===== config.mk =====
export PLATFORM = asap7
export DESIGN_NAME = extbus_sync_flat
export DESIGN_NICKNAME = d
export VERILOG_FILES = /design/src/rtl/extbus_sync_if.sv /design/src/rtl/extbus_sync.sv /design/src/flat_wrapper.sv
export SDC_FILE = /design/constraint.sdc
export NUM_CORES = 1
export LEC_CHECK = 0
export ABC_CLOCK_PERIOD_IN_PS = 465
export BUFFER_PORTS_ARGS = -buffer_cell BUFx2_ASAP7_75t_R
export CAP_MARGIN = 10
export CORE_MARGIN = 1.5
export CORE_UTILIZATION = 45
export CORNER = TC
export CTS_CLUSTER_SIZE = 30
export DETAILED_ROUTE_END_ITERATION = 10
export GPL_TIMING_DRIVEN = 0
export MAX_ROUTING_LAYER = M5
export PLACE_DENSITY = 0.67
export RECOVER_POWER = 25
export SLEW_MARGIN = 0
export SYNTH_ARGS = -nofsm -noshare
export SYNTH_HDL_FRONTEND = slang
export SYNTH_SLANG_ARGS = --single-unit

===== constraint.sdc =====
# times in ps, capacitances in fF
create_clock -name clk25 -period 465 [get_ports clk25]
set_input_delay 46.5 -clock clk25 [delete_from_list [all_inputs] [get_ports clk25]]
set_output_delay 46.5 -clock clk25 [all_outputs]
set_load 0.5 [all_outputs]

===== src/rtl/extbus_sync_if.sv =====
// Register-file side of the host bus port: address, write data, strobes and read-back data.
// The bridge drives through the master modport and the register file answers through slave.
interface extbus_sync_if #(
    parameter int ADDR_W = 5,
    parameter int DATA_W = 8
);
    logic [ADDR_W-1:0] bus_addr;
    logic [DATA_W-1:0] bus_wrdata;
    logic              bus_write;
    logic              bus_read;
    logic [DATA_W-1:0] bus_rddata;

    modport master (
        output bus_addr,
        output bus_wrdata,
        output bus_write,
        output bus_read,
        input  bus_rddata
    );

    modport slave (
        input  bus_addr,
        input  bus_wrdata,
        input  bus_write,
        input  bus_read,
        output bus_rddata
    );
endinterface


===== src/rtl/extbus_sync.sv =====
// Host CPU bus front-end: synchronises the asynchronous bus into clk25 and issues one strobe per access.
// Optional macro EXTBUS_GLITCH_FILTER_EN requires MIN_ACCESS stable cycles before an access is accepted.
module extbus_sync #(
    parameter int ADDR_W      = 5,
    parameter int DATA_W      = 8,
    parameter int SYNC_STAGES = 2,
    parameter int MIN_ACCESS  = 2
) (
    input  logic              clk25,
    input  logic              rst_n,
    input  logic              extbus_cs_n,
    input  logic              extbus_rd_n,
    input  logic              extbus_wr_n,
    input  logic [ADDR_W-1:0] extbus_a,
    input  logic [DATA_W-1:0] extbus_d_in,
    output logic [DATA_W-1:0] extbus_d_out,
    output logic              extbus_d_oe,
    extbus_sync_if.master     bus
);

    if (SYNC_STAGES < 2) begin : g_bad_sync
        $error("extbus_sync: SYNC_STAGES must be at least 2");
    end
    if (MIN_ACCESS < 1) begin : g_bad_min
        $error("extbus_sync: MIN_ACCESS must be at least 1");
    end

    typedef enum logic [1:0] {
        IDLE    = 2'd0,
        RD_REQ  = 2'd1,
        RD_HOLD = 2'd2,
        WR_HOLD = 2'd3
    } state_t;

    state_t state_q, state_d;

    logic [SYNC_STAGES-1:0]             cs_sync, rd_sync, wr_sync;
    logic [SYNC_STAGES-1:0][ADDR_W-1:0] a_sync;
    logic [SYNC_STAGES-1:0][DATA_W-1:0] d_sync;

    logic              cs_s, rd_s, wr_s;
    logic [ADDR_W-1:0] a_s;
    logic [DATA_W-1:0] d_s;
    logic              rd_act, wr_act, act_ok;

    logic              start_rd, start_wr, cap_rd, end_rd, commit_wr;
    logic [ADDR_W-1:0] wr_addr;
    logic [DATA_W-1:0] wr_data;

    // Control, address and data share the same depth so they stay aligned after synchronisation
    always_ff @(posedge clk25 or negedge rst_n) begin
        if (!rst_n) begin
            cs_sync <= '1;
            rd_sync <= '1;
            wr_sync <= '1;
            a_sync  <= '0;
            d_sync  <= '0;
        end else begin
            cs_sync   <= {cs_sync[SYNC_STAGES-2:0], extbus_cs_n};
            rd_sync   <= {rd_sync[SYNC_STAGES-2:0], extbus_rd_n};
            wr_sync   <= {wr_sync[SYNC_STAGES-2:0], extbus_wr_n};
            a_sync[0] <= extbus_a;
            d_sync[0] <= extbus_d_in;
            for (int i = 1; i < SYNC_STAGES; i++) begin
                a_sync[i] <= a_sync[i-1];
                d_sync[i] <= d_sync[i-1];
            end
        end
    end

    assign cs_s   = cs_sync[SYNC_STAGES-1];
    assign rd_s   = rd_sync[SYNC_STAGES-1];
    assign wr_s   = wr_sync[SYNC_STAGES-1];
    assign a_s    = a_sync[SYNC_STAGES-1];
    assign d_s    = d_sync[SYNC_STAGES-1];
    assign rd_act = ~cs_s & ~rd_s &  wr_s;
    assign wr_act = ~cs_s & ~wr_s &  rd_s;

`ifdef EXTBUS_GLITCH_FILTER_EN
    localparam int CNT_W = $clog2(MIN_ACCESS + 1);

    logic [1:0]       act_prev;
    logic [CNT_W-1:0] run_q, run_d;

    // run_d is the length of the current run of identical activity, saturating at MIN_ACCESS
    always_comb begin
        run_d = run_q;
        if ({rd_act, wr_act} != act_prev) begin
            run_d = CNT_W'(1);
        end else if (run_q < CNT_W'(MIN_ACCESS)) begin
            run_d = run_q + CNT_W'(1);
        end
    end

    always_ff @(posedge clk25 or negedge rst_n) begin
        if (!rst_n) begin
            act_prev <= 2'b00;
            run_q    <= '0;
        end else begin
            act_prev <= {rd_act, wr_act};
            run_q    <= run_d;
        end
    end

    assign act_ok = (run_d >= CNT_W'(MIN_ACCESS));
`else
    assign act_ok = 1'b1;
`endif

    always_ff @(posedge clk25 or negedge rst_n) begin
        if (!rst_n) begin
            state_q <= IDLE;
        end else begin
            state_q <= state_d;
        end
    end

    always_comb begin
        state_d   = state_q;
        start_rd  = 1'b0;
        start_wr  = 1'b0;
        cap_rd    = 1'b0;
        end_rd    = 1'b0;
        commit_wr = 1'b0;
        case (state_q)
            IDLE: begin
                if (rd_act && act_ok) begin
                    state_d  = RD_REQ;
                    start_rd = 1'b1;
                end else if (wr_act && act_ok) begin
                    state_d  = WR_HOLD;
                    start_wr = 1'b1;
                end
            end
            RD_REQ: begin
                state_d = RD_HOLD;
                cap_rd  = 1'b1;
            end
            RD_HOLD: begin
                if (!rd_act) begin
                    state_d = IDLE;
                    end_rd  = 1'b1;
                end
            end
            WR_HOLD: begin
                if (!wr_act) begin
                    state_d   = IDLE;
                    commit_wr = 1'b1;
                end
            end
            default: state_d = IDLE;
        endcase
    end

    // Write address/data keep tracking the host until the strobe drops, so late data setup is honoured
    always_ff @(posedge clk25 or negedge rst_n) begin
        if (!rst_n) begin
            wr_addr <= '0;
            wr_data <= '0;
        end else if (start_wr || (state_q == WR_HOLD && wr_act)) begin
            wr_addr <= a_s;
            wr_data <= d_s;
        end
    end

    always_ff @(posedge clk25 or negedge rst_n) begin
        if (!rst_n) begin
            bus.bus_read   <= 1'b0;
            bus.bus_write  <= 1'b0;
            bus.bus_addr   <= '0;
            bus.bus_wrdata <= '0;
            extbus_d_out   <= '0;
            extbus_d_oe    <= 1'b0;
        end else begin
            bus.bus_read  <= start_rd;
            bus.bus_write <= commit_wr;
            if (start_rd) begin
                bus.bus_addr <= a_s;
            end else if (commit_wr) begin
                bus.bus_addr   <= wr_addr;
                bus.bus_wrdata <= wr_data;
            end
            if (cap_rd) begin
                extbus_d_out <= bus.bus_rddata;
                extbus_d_oe  <= 1'b1;
            end else if (end_rd) begin
                extbus_d_oe  <= 1'b0;
            end
        end
    end

endmodule


===== src/flat_wrapper.sv =====
// flat-port wrapper written by rule: the top's interface ports become plain ports
module extbus_sync_flat 
#(
    parameter int ADDR_W      = 5,
    parameter int DATA_W      = 8,
    parameter int SYNC_STAGES = 2,
    parameter int MIN_ACCESS  = 2
)
  (clk25, rst_n, extbus_cs_n, extbus_rd_n, extbus_wr_n, extbus_a, extbus_d_in, extbus_d_out, extbus_d_oe, bus_bus_addr, bus_bus_wrdata, bus_bus_write, bus_bus_read, bus_bus_rddata);
  extbus_sync_if #(.ADDR_W(ADDR_W), .DATA_W(DATA_W)) bus_i ();
  input  logic clk25;
  input  logic rst_n;
  input  logic extbus_cs_n;
  input  logic extbus_rd_n;
  input  logic extbus_wr_n;
  input  logic [ADDR_W-1:0] extbus_a;
  input  logic [DATA_W-1:0] extbus_d_in;
  output logic [DATA_W-1:0] extbus_d_out;
  output logic extbus_d_oe;
  output wire logic [$bits(bus_i.bus_addr)-1:0] bus_bus_addr;
  output wire logic [$bits(bus_i.bus_wrdata)-1:0] bus_bus_wrdata;
  output wire logic [$bits(bus_i.bus_write)-1:0] bus_bus_write;
  output wire logic [$bits(bus_i.bus_read)-1:0] bus_bus_read;
  input wire logic [$bits(bus_i.bus_rddata)-1:0] bus_bus_rddata;
  assign bus_bus_addr = bus_i.bus_addr;
  assign bus_bus_wrdata = bus_i.bus_wrdata;
  assign bus_bus_write = bus_i.bus_write;
  assign bus_bus_read = bus_i.bus_read;
  assign bus_i.bus_rddata = bus_bus_rddata;
  extbus_sync #(.ADDR_W(ADDR_W), .DATA_W(DATA_W), .SYNC_STAGES(SYNC_STAGES), .MIN_ACCESS(MIN_ACCESS)) u_core (.clk25(clk25), .rst_n(rst_n), .extbus_cs_n(extbus_cs_n), .extbus_rd_n(extbus_rd_n), .extbus_wr_n(extbus_wr_n), .extbus_a(extbus_a), .extbus_d_in(extbus_d_in), .extbus_d_out(extbus_d_out), .extbus_d_oe(extbus_d_oe), .bus(bus_i));
endmodule

# Word-level counts from Yosys, hierarchy flattened
# Index checks and enable logic that the tools add are counted.
# word_totals
reg_bits,71
latchBits,0
ramBits,0
rom_bits,0
in_bits,26
out_inout_bits,24
memories,0
# op_classes
add_sub_neg,0
n_mul,0
div,0
magnitude_cmp,0
n_eq_ne,6
shift,0
n_mux,19
n_bitwise,8
reduce_logical,7
# ops
operator,n
two-way mux 1 bit,12
two-way mux 5 bit,2
two-way mux 2 bit,4
case mux 2 bit (4 select lines),1
bitwise AND 1 bit,4
== test 2 bit (second input constant),2
!= test 2 bit (second input constant),2
inverter 1 bit,4
nonzero test 2 bit,2
!= test 3 x 1 -> 1 bit (second input constant),1
AND reduction 3 bit,1
== test 2 x 1 -> 1 bit (second input constant),1
zero test 2 bit,1
AND reduction 2 bit,1
logical AND 1 bit,1
logical OR 1 bit,1

# Logic depth before layout (Yosys ltp)
# Gate-level depths: netlist (run 1).
# depth
word_depth,7
ltp_mapped,7
ltp_nobuf,5

# Worst setup path after synthesis (run 1)
# No wires, ideal clock.
# synth_timing
path_type,reg-to-reg
startpoint,register u_core.state_q[0]
endpoint,register u_core.bus.bus_wrdata[6] (netlist name)
setup_time_ps,18.8
arrival_ps,212.6
required_time_ps,446.2
path_slack_ps,233.7
stages_incl_launch_ff,8
path_cell_list,DFFASRHQNx1 BUFx6f OR2x2 AO31x2 INVx6 BUFx12f NAND2x1 OA21x2
# synth_between
word_cells_on_any_way,6
# synth_rtl
item,line_no,source
start: declaration,extbus_sync.sv:35,"state_t state_q, state_d;"
start signal: assignment,extbus_sync.sv:114,state_q <= state_d;
== test 2 bit,extbus_sync.sv:125,case (state_q)
two-way mux 1 bit,extbus_sync.sv:125,
net u_core.commit_wr,extbus_sync.sv:46,"logic start_rd, start_wr, cap_rd, end_rd, commit_wr;"
AND reduction 2 bit (no source line),-,
# The timed path passes the listed nets, and every way through them passes these cells.
# A chain may end at the register's enable or synchronous reset.

# Final worst setup path (run 1)
# layout_timing
startpoint,register u_core.state_q[0]
endpoint,register u_core.bus.bus_wrdata[6] (netlist name)
# layout_between
word_cells_on_any_way,6
# layout_rtl
item,line_no
== test 2 bit,extbus_sync.sv:125
two-way mux 1 bit,extbus_sync.sv:125
net u_core.commit_wr,extbus_sync.sv:46
AND reduction 2 bit (no source line),-
# The timed path passes the listed nets, and every way through them passes these cells.

==> results of run 1 <==
area by class of cell:
| class | count | area (µm²) |
|---|---|---|
| Fill cell | 481 | 32.4 |
| Clock inverter | 3 | 0.248 |
| Tie cell | 71 | 3.11 |
| Timing Repair Buffer | 91 | 6.88 |
| Buffer | 6 | 1.04 |
| Tap cell | 68 | 1.98 |
| Inverter | 51 | 2.30 |
| Clock buffer | 13 | 1.44 |
| Multi-Input combinational cell | 87 | 9.00 |
| Sequential cell | 71 | 26.9 |
kinds of logic (layout without fill, tap and decap cells):
group / after synthesis / after routing / share of synthesized area, %
flip-flops: 71 / 71 / 68.5
AND/OR/NAND/NOR: 45 / 45 / 10.8
buffers and inverters: 57 / 164 / 8.50
AO/OA/AOI/OAI: 40 / 40 / 11.3
other: 1 / 71 / 0.111
XOR/XNOR: 2 / 2 / 0.816
worst max path at each step:
stage                            startpoint                  endpoint  slack (ps)  cells past startpoint
after floorplan           u_core.state_q[0]  u_core.bus.bus_wrdata[6]         234                      7
after global placement    u_core.rd_sync[1]  u_core.bus.bus_wrdata[6]         222                      6
after detailed placement  u_core.rd_sync[1]  u_core.bus.bus_wrdata[6]         221                      6
after CTS                 u_core.state_q[0]  u_core.bus.bus_wrdata[6]         214                      7
after global routing      u_core.rd_sync[1]  u_core.bus.bus_wrdata[6]         208                      6
final                     u_core.state_q[0]  u_core.bus.bus_wrdata[6]         212                      7
through the flow:
stage	util, %	total power [mW]	std cells	area, µm²	setup WS, ps
floorplan	-	0.309	286	42.4	234
global placement	56.2	0.350	403	47.9	222
detailed placement	56.2	0.352	403	47.9	221
CTS	61.5	0.474	458	52.4	214
global route	62.1	0.490	461	52.9	208
finish	62.1	0.471	461	52.9	212
registers in the layout, summed over array words and instances (netlist names):
signal and count:
u_core.d_s 8, u_core.state_q 2, u_core.wr_data 8, u_core.bus.bus_read 1
u_core.extbus_d_out 8, u_core.cs_sync 2, u_core.bus.bus_addr 5, u_core.a_s 5
u_core.a_sync 5, u_core.rd_sync 2, u_core.bus.bus_wrdata 8, u_core.wr_addr 5
u_core.wr_sync 2, u_core.bus.bus_write 1, u_core.extbus_d_oe 1, u_core.d_sync 8
synthesized netlist by cell type (all sizes together):
cell       instances
NOR2              13
OR4                1
OR2                2
TIEHI              1
AND3               3
AOI21              8
BUF                6
XNOR2              1
NAND2             13
DFFASRHQN         71
OA21              15
XOR2               1
AO221              5
AO31               1
AOI22              1
INV               51
AND4               1
OR3                2
AO21              10
AND5               1
AND2               9
critical path: stages, from the launching register on:
cell	delay, ps
DFFASRHQNx1	66
BUFx6f	24
OR2x2	21
AO31x2	42
INVx6	21
BUFx12f	24
NAND2x1	10
OA21x2	23
per-layer routing:
metal / part of all wire, % / global-route usage (%) / vias to the layer above
M7: 0 / - / -
M6: 0 / - / 0
M5: 4.8 / 2.01 / 0
M4: 8.3 / 2.74 / 35
M3: 51 / 10.6 / 92
M2: 36 / 9.36 / 1313
M1: - / - / 930
power by group through the flow:
stage | logic, mW | registers [mW] | clock network [mW]
final | 0.119 | 0.233 | 0.120
after global routing | 0.128 | 0.235 | 0.127
after CTS | 0.119 | 0.233 | 0.122
after detailed placement | 0.113 | 0.239 | 0
after global placement | 0.112 | 0.238 | 0
after floorplan | 0.0732 | 0.236 | 0
==> metrics, run 1 <==
outcome=complete, no violations; Synth Register Bits=71; PortBufs=49; Reg clk slew, reported paths=roughly 36 ps; Cell Pwr Density=between 8000 and 9000 nW/µm²; via total after detailed routing=about 2,400; Die Wd=around 12 µm; r2r startpoint=u_core.state_q[0]; CTS Hold Bufs=39; capture point of the worst reg-to-reg path=u_core.bus.bus_wrdata[6]; Max-Cap Viols=0; total leakage power=roughly 34 nW; iteration count of the initial detailed-routing pass=2; Seq pwr share=about half; final hold violation count=0; # Post-CTS Setup Buffers=0; top cells by area, synth=DFFASRHQNx1 (68%), INVx1 (5.6%), OA21x2 (3.9%), NAND2x1 (2.9%), NOR2x1 (2.7%); hold_ws=between 5 and 6 ps; Setup CP Type=flip-flop to flip-flop; Reg2Reg Depth=7; final-stage net count=~410; Starting Density=about 46%; first-pass GRT wire length=approximately 980 µm; Die Y=~12 µm; FF-to-FF setup slack=approximately 210 ps; Slew HR=between 60% and 70%; CTS Buf Count=9; most frequent cells in the layout=BUFx2 (100), DFFASRHQNx1 (71), TIEHIx1 (71); Comb pwr share=25.2%; CTS tree=built; vias in the first global route=2,324; Clock Path Buffers=2; # clock sinks=71; Internal=approximately 0.34 mW; CTS HTree Levels=3; Crit Path Max Fanout=10; M3 wire length=300 µm; crit path capture type=flip-flop; Clk network pwr share=25.4%; Mapped Area=between 30 and 40 µm²; core area=between 80 and 90 µm²; final WL=approximately 600 µm; hpwl dp=about 410 µm; Diodes inserted=0; CP startpoint kind=flip-flop; setup_tns=0 ps; min cycle time layout=between 200 and 300 ps; commonest non-fill, non-tap cell in the layout=BUFx2; via-per-instance ratio=between 5 and 6; Syn Area/Cell=0.182 µm²; Syn Inst Count=about 220; f_max=3950 MHz; Detail Route Antenna Nets=0; Hold Crit Class=input port to asynchronous set/reset pin; skew final=6.48 ps; routed len/inst=between 1 and 1.5 µm; overflow left after global routing=0; Area Growth Syn to Fin=34.7%; Iter 0 DRT Violations=71; share of layout cells above drive strength 1=around 37%; DR DRC count=0; Req. time, crit path=between 500 and 600 ps; Slew @ Worst Pin=roughly 100 ps; DRT M2 WL=roughly 210 µm; unrepaired setup endpoints after global routing=no; M4 wire len=49 µm; warnings from Yosys=1; post-CTS sizing=0; CP arrival=~300 ps; Final GP Congestion=approximately 0.53; final period utilization=a little over half; maximum vdd drop=approximately 3.0 mV; area leader, netlist=DFFASRHQNx1; num ports=50; Worst-Skew Late Latency=around 63 ps; top-area cell type share of the netlist area=about two thirds; Seq/Total Area, Yosys=a little under 70%; Rows=34; full die area=roughly 150 µm²; Pins Over Slew Limit=0; Net Switching=between 0.1 and 0.15 mW; Yosys cell types=25; gr usage total=6.58%; Final setup viols=0; Sw Share=between 20% and 30%; largest net degree at the start of global routing=around 70; Root Buffer=BUFx2
(Power assumes the default switching activity.)
==> run 2, diff against run 1 <==
ABC_CLOCK_PERIOD_IN_PS = 242   (was 465)
clock period = 242 ps   (was 465 ps; I/O delays follow)
==> run 2 against run 1 <==
  * Combinational power up 100%
  * Flip-flop and latch count unchanged
  * Maximum frequency up 6.0%
  * Die area unchanged
  * Clock-buffer cell count unchanged
  * Critical path type unchanged
  * Hold slack better by 0.13 ps
  * Total power up 94%
  * Via count up 4.6%
==> metrics, run 2 (synthesis results as in run 1) <==
largest net degree at the start of global routing=72 (unchanged); Final GP Congestion=0.534 (unchanged); share of layout cells above drive strength 1=41.9% (+5.0 points); skew final=6.77 ps (+0.294 ps); Rows=34 (unchanged); Clock Path Buffers=2 (unchanged); CTS tree=built; final period utilization=98.6% (+44 points); final-stage net count=448 (+8.2%); min cycle time layout=239 ps (-14.4 ps); CP max-delay cell=DFFASRHQNx1; Detail Route Antenna Nets=0 (unchanged); hpwl dp=406 µm (unchanged); PortBufs=49 (unchanged); post-CTS sizing=0 (unchanged); critical path's top delay family=flip-flops; routed len/inst=1.27 µm (-0.86%); outcome=complete, no violations; dpl cell area=47.9 µm² (unchanged); hold_ws=5.23 ps (+0.127 ps); first-pass GRT wire length=1.05 mm (+6.3%); Pins Over Slew Limit=0 (unchanged); vias in the first global route=2,480 (+6.7%); r2r startpoint=u_core.state_q[0]; Die Wd=12.3 µm (unchanged); maximum vdd drop=5.75 mV (+93%); Setup CP Type=flip-flop to flip-flop; setup_tns=0 ps (unchanged); most frequent cells in the layout=BUFx2 (130), DFFASRHQNx1 (71), TIEHIx1 (71); via total after detailed routing=2,479 (+4.6%); Reg clk slew, reported paths=36 ps (about the same); final hold violation count=0 (unchanged); overflow left after global routing=0 (unchanged); HP Start=extbus_wr_n; Die Y=12.3 µm (unchanged); Req. time, crit path=289 ps (-224 ps); Slew @ Worst Pin=136 ps (+31.0 ps); Core Util, Final=65.0% (+3.0 points); CP startpoint kind=flip-flop; hold path cells=4; critical path buffer and inverter count=2 (-1); Reg2Reg Depth=6 (-1); CTS HTree Levels=3 (unchanged); commonest non-fill, non-tap cell in the layout=BUFx2; gr usage total=6.96% (+0.39 points); crit path capture type=flip-flop; Diodes inserted=0 (unchanged); crit path launch=u_core.state_q[0]; f_max=4190 MHz (+6.0%); Slew HR=57.6% (-9.7 points); total leakage power=36.3 nW (+8.1%); Iter 0 DRT Violations=96 (+35%); Final setup viols=0 (unchanged); Cell Pwr Density=16,500 nW/µm² (+86%); core area=85.3 µm² (unchanged); design area=55.4 µm² (+4.8%); Power Total=0.916 mW (+94%); CP peak stage delay=67 ps (about the same); CTS Buf Count=9 (unchanged); CP arrival=285 ps (-16 ps); unrepaired setup endpoints after global routing=yes; # clock sinks=71 (unchanged); Root Buffer=BUFx2; iteration count of the initial detailed-routing pass=4 (+2); WP depth=6 (-1); Worst-Skew Late Latency=63 ps (about the same); Max-Cap Viols=0 (unchanged); Starting Density=46.1% (unchanged); DR DRC count=0 (unchanged); full die area=152 µm² (unchanged); Crit Path Max Fanout=6 (-4); CP Cell Sequence=BUFx6f, XOR2x2, OR4x1, BUFx2, NAND2x1, OA21x2; final WL=627 µm (+6.5%); via-per-instance ratio=5.01 (-2.6%); num ports=50 (unchanged); Area Growth Syn to Fin=41.1%; Hold Crit Class=input port to flip-flop
run 2: cell types whose count changed in the layout (fill, tap and decap cells not counted), sizes merged:
cell  previous run  this run
BUF            110       144
run 2: what timing repair did:
item | CTS | global route
hold endpoints to repair | 24 | 19
setup buffers | 3 | 1
pin swaps | 0 | 1
endpoints found under the setup margin | 2 | 9
hold buffers | 63 | 6
cloned | 0 | 1
run 2: worst reg2reg max path: stages (launching register included):
cell and delay (ps):
DFFASRHQNx1 67, BUFx6f 25, XOR2x2 27, OR4x1 39, BUFx2 29, NAND2x1 12, OA21x2 23
run 2: routing by layer:
metal / vias up / GRT usage, % / routed length (µm)
M4: 33 / 2.66 / 58
M1: 998 / - / -
M6: 0 / - / 0
M5: 0 / 2.11 / 29
M3: 104 / 11.3 / 320
M7: - / - / 0
M2: 1344 / 10.0 / 218
run 2: through the flow:
step | worst slack (ps) | cells
2_1_floorplan | 10.7 | 286
3_3_place_gp | -0.641 | 403
3_5_place_dp | -2.17 | 403
4_1_cts | 2.30 | 485
5_1_grt | -2.74 | 495
6_report | 3.43 | 495
run 2: final cells by class:
class                           count  area, µm²
Fill cell                         476       29.8
Sequential cell                    71       26.9
Timing Repair Buffer              125       9.42
Multi-Input combinational cell     87       9.00
Tie cell                           71       3.11
Inverter                           51       2.30
Tap cell                           68       1.98
Clock buffer                       13       1.44
Buffer                              6       1.04
Clock inverter                      3      0.248
run 2: path summary, 6_finish.rpt:
| check | endpoint | slack (ps) |
|---|---|---|
| worst max-delay path | u_core.wr_addr[3] | 3 |
| worst min-delay path | u_core.wr_sync[0] | 5 |
| worst max register to register | u_core.wr_addr[3] | 3 |
| worst min register to register | u_core.d_s[1] | 39 |
| max in group asynchronous | u_core.cs_sync[0] | 95 |
| min in group asynchronous | u_core.bus.bus_read | 21 |
run 2: power breakdown:
group / internal, mW / switching (mW)
clock network: 0.108 / 0.121
registers: 0.404 / 0.0429
logic: 0.141 / 0.0981
